**src/rtl/acc_dispatch_pkg.sv**
```systemverilog
// Shared types and constants for the accelerator dispatch controller.
// Build option: ACC_DISPATCH_TIMEOUT_EN enables the job watchdog.
package acc_dispatch_pkg;

  typedef enum logic [1:0] {
    ST_IDLE  = 2'd0,
    ST_RUN   = 2'd1,
    ST_WRITE = 2'd2,
    ST_DONE  = 2'd3
  } state_e;

  localparam int          OPC_MSB        = 31;
  localparam int          OPC_LSB        = 26;
  localparam logic [5:0]  DEFAULT_OPCODE = 6'h3F;

  // A single channel still needs a 1-bit index field.
  function automatic int idx_width(input int n);
    return (n > 2) ? $clog2(n) : 1;
  endfunction

endpackage

```
**src/rtl/acc_dispatch_ctrl_if.sv**
```systemverilog
// Instruction-bus side of the dispatch controller: select, bypass and the
// valid/ready instruction handshake.
interface acc_dispatch_ctrl_if;

  logic        chipselect;
  logic        acc_bypass;
  logic        instr_valid;
  logic        instr_ready;
  logic [31:0] instruction;

  modport master (
    output chipselect, acc_bypass, instr_valid, instruction,
    input  instr_ready
  );

  modport slave (
    input  chipselect, acc_bypass, instr_valid, instruction,
    output instr_ready
  );

endinterface

```
**src/rtl/acc_dispatch_wdog.sv**
```systemverilog
// Job watchdog: counts cycles of an active job and flags expiry at
// TIMEOUT_CYCLES-1. Only elaborated when ACC_DISPATCH_TIMEOUT_EN is defined.
module acc_dispatch_wdog #(
  parameter int TIMEOUT_CYCLES = 4096
) (
  input  logic clk,
  input  logic reset,
  input  logic srst_i,
  input  logic start_i,
  input  logic run_i,
  output logic expire_o
);

  localparam int            CW    = (TIMEOUT_CYCLES > 2) ? $clog2(TIMEOUT_CYCLES) : 1;
  localparam logic [CW-1:0] LIMIT = CW'(TIMEOUT_CYCLES - 1);

  logic [CW-1:0] cnt_q;

  // Cycle counter, restarted each time a job is launched.
  always_ff @(posedge clk) begin
    if (!reset || srst_i) begin
      cnt_q <= '0;
    end else if (start_i) begin
      cnt_q <= '0;
    end else if (run_i && !expire_o) begin
      cnt_q <= cnt_q + CW'(1);
    end else begin
      cnt_q <= cnt_q;
    end
  end

  assign expire_o = run_i && (cnt_q == LIMIT);

endmodule

```
**src/rtl/acc_dispatch_ctrl.sv**
```systemverilog
// Accelerator dispatch controller: decodes accelerator instructions, enables one
// of NUM_ACC channels and tracks read/write completion. Build option:
// ACC_DISPATCH_TIMEOUT_EN adds a per-job watchdog (timeout_err otherwise 0).
module acc_dispatch_ctrl
  import acc_dispatch_pkg::*;
#(
  parameter int         NUM_ACC        = 3,
  parameter logic [5:0] OPCODE         = DEFAULT_OPCODE,
  parameter int         CNT_W          = 8,
  parameter int         TIMEOUT_CYCLES = 4096,
  localparam int        IDX_W          = idx_width(NUM_ACC)
) (
  input  logic                 clk,
  input  logic                 reset,
  acc_dispatch_ctrl_if.slave   bus,
  input  logic [NUM_ACC-1:0]   read_done,
  input  logic [NUM_ACC-1:0]   write_done,
  input  logic                 done_ack,
  output logic [NUM_ACC-1:0]   acc_enable,
  output logic                 acc_done,
  output logic                 busy,
  output logic [IDX_W-1:0]     active_idx,
  output logic                 err,
  output logic [CNT_W-1:0]     done_count,
  output logic                 timeout_err
);

  state_e             state_q;
  logic [NUM_ACC-1:0] acc_enable_q;
  logic               acc_done_q;
  logic               busy_q;
  logic [IDX_W-1:0]   active_idx_q;
  logic               err_q;
  logic [CNT_W-1:0]   done_count_q;
  logic               timeout_err_q;

  logic [5:0]         opc_s;
  logic [IDX_W-1:0]   dec_idx_s;
  logic               dec_ok_s;
  logic               accept_s;
  logic [NUM_ACC-1:0] onehot_s;
  logic               rd_s;
  logic               wr_s;
  logic               expire_s;

  // Reserved bits [25:IDX_W] must be zero, so out-of-width indices are rejected too.
  assign opc_s     = bus.instruction[OPC_MSB:OPC_LSB];
  assign dec_idx_s = bus.instruction[IDX_W-1:0];
  assign dec_ok_s  = (opc_s == OPCODE) && bus.acc_bypass &&
                     (bus.instruction[OPC_LSB-1:IDX_W] == '0) &&
                     ({1'b0, dec_idx_s} < (IDX_W+1)'(NUM_ACC));
  assign accept_s  = (state_q == ST_IDLE) && bus.instr_valid && dec_ok_s;
  assign onehot_s  = {{(NUM_ACC-1){1'b0}}, 1'b1} << dec_idx_s;

  assign rd_s = read_done[active_idx_q];
  assign wr_s = write_done[active_idx_q];

`ifdef ACC_DISPATCH_TIMEOUT_EN
  acc_dispatch_wdog #(
    .TIMEOUT_CYCLES (TIMEOUT_CYCLES)
  ) u_wdog (
    .clk      (clk),
    .reset    (reset),
    .srst_i   (!bus.chipselect),
    .start_i  (accept_s),
    .run_i    (busy_q),
    .expire_o (expire_s)
  );
`else
  assign expire_s = 1'b0;
`endif

  // Dispatch FSM with all outputs registered; reset outranks chipselect.
  always_ff @(posedge clk) begin
    if (!reset || !bus.chipselect) begin
      state_q       <= ST_IDLE;
      acc_enable_q  <= '0;
      acc_done_q    <= 1'b0;
      busy_q        <= 1'b0;
      active_idx_q  <= '0;
      err_q         <= 1'b0;
      done_count_q  <= '0;
      timeout_err_q <= 1'b0;
    end else begin
      err_q <= 1'b0;
      case (state_q)
        ST_IDLE: begin
          if (bus.instr_valid) begin
            if (accept_s) begin
              active_idx_q <= dec_idx_s;
              acc_enable_q <= onehot_s;
              busy_q       <= 1'b1;
              state_q      <= ST_RUN;
            end else begin
              err_q <= 1'b1;
            end
          end
        end
        ST_RUN, ST_WRITE: begin
          if (wr_s && (rd_s || state_q == ST_WRITE)) begin
            acc_enable_q <= '0;
            busy_q       <= 1'b0;
            acc_done_q   <= 1'b1;
            done_count_q <= done_count_q + CNT_W'(1);
            state_q      <= ST_DONE;
          end else if (rd_s && state_q == ST_RUN) begin
            state_q <= ST_WRITE;
          end else if (wr_s || expire_s) begin
            // Write before read is a protocol error; expiry is a watchdog abort.
            acc_enable_q <= '0;
            busy_q       <= 1'b0;
            err_q        <= 1'b1;
            timeout_err_q <= timeout_err_q | (expire_s & ~wr_s);
            state_q      <= ST_IDLE;
          end
        end
        ST_DONE: begin
          if (done_ack) begin
            acc_done_q <= 1'b0;
            state_q    <= ST_IDLE;
          end
        end
        default: begin
          state_q <= ST_IDLE;
        end
      endcase
    end
  end

  assign bus.instr_ready = (state_q == ST_IDLE);
  assign acc_enable      = acc_enable_q;
  assign acc_done        = acc_done_q;
  assign busy            = busy_q;
  assign active_idx      = active_idx_q;
  assign err             = err_q;
  assign done_count      = done_count_q;
  assign timeout_err     = timeout_err_q;

endmodule

```
**src/flat_wrapper.sv**
```systemverilog
// flat-port wrapper written by rule: the top's interface ports become plain ports
module acc_dispatch_ctrl_flat import acc_dispatch_pkg::*;
#(
  parameter int         NUM_ACC        = 3,
  parameter logic [5:0] OPCODE         = DEFAULT_OPCODE,
  parameter int         CNT_W          = 8,
  parameter int         TIMEOUT_CYCLES = 4096,
  localparam int        IDX_W          = idx_width(NUM_ACC)
)
  (clk, reset, read_done, write_done, done_ack, acc_enable, acc_done, busy, active_idx, err, done_count, timeout_err, bus_chipselect, bus_acc_bypass, bus_instr_valid, bus_instruction, bus_instr_ready);
  acc_dispatch_ctrl_if bus_i ();
  input  logic clk;
  input  logic reset;
  input  logic [NUM_ACC-1:0] read_done;
  input  logic [NUM_ACC-1:0] write_done;
  input  logic done_ack;
  output logic [NUM_ACC-1:0] acc_enable;
  output logic acc_done;
  output logic busy;
  output logic [IDX_W-1:0] active_idx;
  output logic err;
  output logic [CNT_W-1:0] done_count;
  output logic timeout_err;
  input wire logic [$bits(bus_i.chipselect)-1:0] bus_chipselect;
  input wire logic [$bits(bus_i.acc_bypass)-1:0] bus_acc_bypass;
  input wire logic [$bits(bus_i.instr_valid)-1:0] bus_instr_valid;
  input wire logic [$bits(bus_i.instruction)-1:0] bus_instruction;
  output wire logic [$bits(bus_i.instr_ready)-1:0] bus_instr_ready;
  assign bus_i.chipselect = bus_chipselect;
  assign bus_i.acc_bypass = bus_acc_bypass;
  assign bus_i.instr_valid = bus_instr_valid;
  assign bus_i.instruction = bus_instruction;
  assign bus_instr_ready = bus_i.instr_ready;
  acc_dispatch_ctrl #(.NUM_ACC(NUM_ACC), .OPCODE(OPCODE), .CNT_W(CNT_W), .TIMEOUT_CYCLES(TIMEOUT_CYCLES)) u_core (.clk(clk), .reset(reset), .bus(bus_i), .read_done(read_done), .write_done(write_done), .done_ack(done_ack), .acc_enable(acc_enable), .acc_done(acc_done), .busy(busy), .active_idx(active_idx), .err(err), .done_count(done_count), .timeout_err(timeout_err));
endmodule
```
**config.mk**
```make
export PLATFORM = asap7
export DESIGN_NAME = acc_dispatch_ctrl_flat
export DESIGN_NICKNAME = d
export VERILOG_FILES = /design/src/rtl/acc_dispatch_pkg.sv /design/src/rtl/acc_dispatch_ctrl_if.sv /design/src/rtl/acc_dispatch_wdog.sv /design/src/rtl/acc_dispatch_ctrl.sv /design/src/flat_wrapper.sv
export SDC_FILE = /design/constraint.sdc
export NUM_CORES = 1
export LEC_CHECK = 0
export ABC_AREA = 1
export BUFFER_PORTS_ARGS = -buffer_cell BUFx2_ASAP7_75t_R
export CAP_MARGIN = 20
export CELL_PAD_IN_SITES_DETAIL_PLACEMENT = 0
export CELL_PAD_IN_SITES_GLOBAL_PLACEMENT = 1
export CORE_UTILIZATION = 34
export CORNER = WC
export CTS_CLUSTER_SIZE = 30
export DETAILED_ROUTE_END_ITERATION = 12
export PLACE_DENSITY_LB_ADDON = 0.1
export SYNTH_ARGS = -nofsm -noshare
export SYNTH_HDL_FRONTEND = slang
export SYNTH_HIERARCHICAL = 1
export SYNTH_MINIMUM_KEEP_SIZE = 0
export SYNTH_SLANG_ARGS = --single-unit
```
**constraint.sdc**
```tcl
# times in ps, capacitances in fF
create_clock -name clk -period 360 [get_ports clk]
set_input_delay 72 -clock clk [delete_from_list [all_inputs] [get_ports clk]]
set_output_delay 72 -clock clk [all_outputs]
set_load 5 [all_outputs]
```
==> run summary, run 1 <==
status = finished, violations left
failing checks = setup timing
Hold Path Cell Cnt = 2
Setup violations, final = 13
path depth of the worst reg2reg path = 9
DR WL/cell = 1.23 µm
Psw = 24.8 µW
endpoint class of the critical path = register
CP Class = reg -> reg
TritonRoute pass-1 iters = 2
CTS Hold Bufs = 0
height of the die = 10.2 µm
worst hold slack = 25.6 ps
Synth top area share = 0.232
Reg2Reg Setup Slack = -21 ps
Inst Count DP = 347
post-synthesis compound-gate area fraction = 0.181
Longest Clk Path Bufs = 2
CTS tree = built
drt total wl = 441 µm
final cell count without fillers = 358
Overflow after GRT = 0
Synth Warn # = 33
Core Util, Final = 0.506
# rows = 29
max cap viols = 0
Reg-to-Reg End = u_core/done_count[4]
die width = 10.2 µm
Port-buffer cells = 60
count of cell types in the netlist = 28
Setup WS pre-CTS = -17.6 ps
cts bufs inserted = 3
most frequent cells in the layout = BUFx2 (93), NOR2x1 (32), INVx1 (27), NAND2x1 (20), DFFHQNx1 (18)
DR iter-0 viols = 16
worst-skew pair later-pin latency = 66 ps
Critical R2R Launch = u_core/active_idx[0]
min Tclk post-route = 381 ps
Starting Density = 0.357
Post-Syn Instances = 200
sw frac = 0.280
largest net degree at the start of global routing = 10
drt drc = 0
WP data required = 407 ps
Via density = 5.02
nets@finish = 346
post-synthesis xor/xnor area fraction = 0.0212
Setup WS post-layout = -21.1 ps
Vias = 1797
GRT Overall Usage = 0.0557
max-slew violation count = 0
Clk pin slew, worst setup/hold paths = 47 ps
Hold Path End = u_core/acc_done
Int Pwr = 63.3 µW
path category of the worst min-delay check = in -> reg
Tightest Pin Transition = 73.3 ps
share of cells above drive strength 1 = 0.520
Hold Path Origin = done_ack
Max IR drop VDD = 1060 µV
register bit total from synthesis = 18
Seq/Total Area, Yosys = 0.232
WL M4 = 32 µm
Core Area = 63.4 µm²
Layout Skew = 5.44 ps
Pleak = 442 nW
Mean Syn Cell Area = 0.113 µm²
WL M2 = 190 µm
commonest non-fill, non-tap cell in the layout = BUFx2
dominant cell type by area after synthesis = DFFHQNx1
sequential group share of total power = 0.524
ranking of synthesized cells by area = DFFHQNx1 (23%), NOR2x1 (12%), NAND2x1 (7.7%)
Logic pwr share = 0.243
adder-cell share of the synthesized area = 0
Final Cycle Share = 1.06
Num Clock Sinks = 18
f_max = 2.62 GHz
Slew HR = 0.771
vias in the first global route = 1897
Antenna Nets Post-Route = 0
die area = 103 µm²
IO Count = 62
fill count = 408
main combinational cell family by area after synthesis = simple AND/OR/NAND/NOR gates
final hold viol count = 0
first-pass GRT wire length = 738 µm
H-tree depth = 1
PwrDens = 2760 nW/µm²
CTS root buf = BUFx2
Diodes inserted = 0
Layout area overhead = 41.4%
Synthesized Nets = 244
wire length on M3 = 177 µm
DP Wirelength = 403 µm
Max Fanout on Critical Path = 7
cell area after technology mapping = 22.7 µm²
Worst setup SP type = register
Worst EP arrival = 428 ps
Clock Power Share = 0.234
RSZ-0062 raised after global routing = true
post-synthesis simple-gate area fraction = 0.458
gpl congestion = 0.521
[logic make-up after synthesis]
| family | Yosys count |
|---|---|
| flip-flops | 18 |
| XOR/XNOR | 3 |
| AND/OR/NAND/NOR | 100 |
| buffers and inverters | 42 |
| AO/OA/AOI/OAI | 36 |
| other | 1 |
[metrics by stage]
| step | cell area (µm²) | setup TNS [ps] | power (mW) |
|---|---|---|---|
| after floorplan | 22.7 | -373 | 0.0595 |
| after global placement | 30.9 | -114 | 0.0698 |
| after detailed placement | 30.9 | -134 | 0.0697 |
| after CTS | 31.9 | -202 | 0.0898 |
| after global routing | 32.1 | -352 | 0.0918 |
| final | 32.1 | -179 | 0.0886 |
[cell type report]
type / count / area [µm²] / share of cell area
Clock buffer: 3 / 0.219 / 0.00682
Tie cell: 1 / 0.0437 / 0.00136
Inverter: 38 / 2.00 / 0.0623
Sequential cell: 18 / 5.25 / 0.164
Timing Repair Buffer: 101 / 7.81 / 0.244
Tap cell: 58 / 1.69 / 0.0528
Multi-Input combinational cell: 139 / 15.0 / 0.469
[layer usage]
metal | share of wire | global-route usage | up-vias
M1 | - | - | 819
M2 | 0.43 | 0.127 | 859
M3 | 0.40 | 0.0972 | 78
M4 | 0.073 | 0.0238 | 41
M5 | 0.091 | 0.0260 | 0
M6 | 0 | 0 | 0
M7 | 0 | 0 | -
[worst max-delay path, stage by stage (launching register included)]
cell	delay, ps
DFFHQNx1	88
BUFx6f	39
OA21x2	37
OA21x2	31
NOR2x2	19
NAND2x2	19
NAND2x2	40
INVx5	26
AO21x1	43
NOR2x2	16
[worst max path at each step]
stage                                     from                   end  slack, ps  cells after the start
final                     u_core/active_idx[0]  u_core/done_count[4]        -21                      9
after global routing      u_core/active_idx[1]  u_core/acc_enable[2]        -32                      9
after CTS                 u_core/active_idx[0]  u_core/done_count[4]        -22                      9
after detailed placement  u_core/active_idx[0]  u_core/done_count[0]        -18                      9
after global placement    u_core/active_idx[0]  u_core/done_count[0]        -15                      9
after floorplan           u_core/active_idx[1]  u_core/acc_enable[0]        -50                      9
[power groups by stage]
| stage | logic, mW | clock network [mW] | registers (mW) |
|---|---|---|---|
| after global placement | 0.0214 | 0 | 0.0484 |
| after CTS | 0.0217 | 0.0217 | 0.0464 |
| after floorplan | 0.0111 | 0 | 0.0484 |
| after detailed placement | 0.0213 | 0 | 0.0484 |
| final | 0.0215 | 0.0207 | 0.0464 |
| after global routing | 0.0228 | 0.0226 | 0.0464 |
[Yosys cell counts]
cell type  count
DFFHQNx1      18
AO22x1         1
INVx5          1
BUFx6f         2
AO21x1         4
AND3x4         2
OAI21x1       11
NAND2x1       20
NOR2x2        10
TIELOx1        1
XOR2x2         3
NAND2x2        5
NOR2x1        32
OA21x2         8
AOI22x1        1
AOI21x1       10
BUFx2          2
AND2x2        11
NOR3x1         2
INVx2          6
INVx3          1
AOI221x1       1
AND4x1         1
INVx4          1
INVx1         28
INVx8          1
NAND3x1        5
AND3x1        12
[flip-flops by register name, indices dropped and copies added (netlist names)]
signal / cells
u_core/active_idx: 2
u_core/busy: 1
u_core/acc_done: 1
u_core/err: 1
u_core/acc_enable: 3
u_core/done_count: 8
u_core/state_q: 2
[timing repair]
action                                  4_1_cts  5_1_grt
setup buffers                                 5        5
endpoints found under the hold margin         0        0
resized for setup                            11        4
endpoints found under the setup margin       15       16
pin swaps                                     5        1
(Power assumes the default switching activity.)
==> inputs of run 2 (changes only) <==
==> constraint.sdc (replaced) <==
# times in ps, capacitances in fF
create_clock -name clk -period 360 [get_ports clk]
set_input_delay 18 -clock clk [delete_from_list [all_inputs] [get_ports clk]]
set_output_delay 18 -clock clk [all_outputs]
set_load 5 [all_outputs]
==> run 2 against run 1 <==
Effect of this change:
- the run still ends with setup timing unresolved
- final cell count fell by 0.84%
- clock skew rose by 0.51 ps
- design area fell by 1.2%
==> run summary, run 2 (synthesis results as in run 1) <==
commonest non-fill, non-tap cell in the layout = BUFx2
Diodes inserted = 0
status = finished, violations left
CP Class = reg -> reg
drt total wl = 444 µm
setup TNS = -171 ps
WP data required = 409 ps
DP Wirelength = 399 µm
path category of the worst min-delay check = in -> reg
Worst EP arrival = 429 ps
die width = 10.2 µm
Num Clock Sinks = 18
Via density = 5.10
fin area = 31.7 µm²
IO Count = 62
WL M2 = 189 µm
TritonRoute pass-1 iters = 2
Max IR drop VDD = 858 µV
WL M4 = 35 µm
Pleak = 429 nW
f_max = 2.63 GHz
Max Fanout on Critical Path = 7
Core Util, Final = 0.499
Slew HR = 0.733
most frequent cells in the layout = BUFx2 (92), NOR2x1 (32), INVx1 (27), NAND2x1 (20), DFFHQNx1 (18)
CTS root buf = BUFx2
worst-skew pair later-pin latency = 68 ps
final hold viol count = 0
wire length on M3 = 178 µm
GRT Overall Usage = 0.0573
Starting Density = 0.357
largest net degree at the start of global routing = 11
share of cells above drive strength 1 = 0.515
Clk pin slew, worst setup/hold paths = 48 ps
Core Area = 63.4 µm²
H-tree depth = 1
Final Cycle Share = 1.06
total power = 93.1 µW
Layout Skew = 5.95 ps
max cap viols = 0
max reg flops = 8
max incr delay on CP = 89 ps
cts bufs inserted = 3
max-slew violation count = 0
nets@finish = 342
Port-buffer cells = 60
Setup WS post-layout = -19.9 ps
critical path's slowest cell = DFFHQNx1
min Tclk post-route = 380 ps
DR iter-0 viols = 14
Worst setup SP type = register
CTS tree = built
height of the die = 10.2 µm
Overflow after GRT = 0
first-pass GRT wire length = 764 µm
Vias = 1810
placed cell area = 30.5 µm²
Longest Clk Path Bufs = 2
RSZ-0062 raised after global routing = true
PwrDens = 2940 nW/µm²
Tightest Pin Transition = 85.5 ps
Setup violations, final = 12
CP Cell Sequence = BUFx6f, OA21x2, OA21x2, NOR2x2, NAND2x2, NAND2x2, INVx5, AO21x1, NOR2x2
gpl congestion = 0.519
die area = 103 µm²
# rows = 29
DR WL/cell = 1.25 µm
drt drc = 0
Layout area overhead = 39.7%
endpoint class of the critical path = register
vias in the first global route = 1863
failing checks = setup timing
Antenna Nets Post-Route = 0
-- run 2: repair_timing --
action | CTS | global route
hold buffers | 3 | 0
setup endpoints to repair | 15 | 14
pin swaps | 10 | 8
setup buffers | 5 | 1
cloned | 0 | 0
endpoints found under the hold margin | 2 | 0
gates resized for setup | 5 | 0
-- run 2: critical path, delay by kind of cell (launching register included) --
family	cells	cell delay (ps)
simple gates	4	93
buf+inv	2	65
compound gates	3	112
flops	1	89
-- run 2: final cells by class --
| cell class | instances | area (µm²) |
|---|---|---|
| timing repair buffer | 97 | 7.36 |
| inverter | 38 | 2.00 |
| clock buffer | 4 | 0.335 |
| sequential | 18 | 5.25 |
| tap | 58 | 1.69 |
| tie | 1 | 0.0437 |
| multi-input combinational | 139 | 15.0 |
| fill | 405 | 31.8 |
-- run 2: routing by layer --
layer | GRT usage | vias up | share of wire
M1 | - | 812 | -
M2 | 0.128 | 877 | 0.43
M3 | 0.104 | 78 | 0.40
M4 | 0.0250 | 43 | 0.079
M5 | 0.0235 | 0 | 0.092
M6 | 0 | 0 | 0
M7 | 0 | - | 0
-- run 2: power breakdown --
part           switching, mW  internal, mW  total (mW)
Sequential         0.0000262        0.0463      0.0464
Clock                 0.0147        0.0106      0.0253
Combinational         0.0108        0.0102      0.0214
-- run 2: worst paths after layout --
path | cells past startpoint | slack (ps) | from | endpoint
worst min register to register | 1 | 78 | u_core/busy | u_core/busy
worst max-delay path | 9 | -20 | u_core/active_idx[0] | u_core/done_count[4]
worst min-delay path | 3 | 11 | bus_instruction[1] | u_core/active_idx[1]
worst max register to register | 9 | -20 | u_core/active_idx[0] | u_core/done_count[4]
-- run 2: stage by stage --
step / setup WS, ps / hold WS [ps] / cells
6_report: -19.9 / 10.8 / 355
5_1_grt: -33.7 / 7.04 / 355
4_1_cts: -23.7 / 9.01 / 354
3_5_place_dp: -20.3 / 50.5 / 342
3_3_place_gp: -15.9 / 51.2 / 342
2_1_floorplan: -49.8 / 21.9 / 200
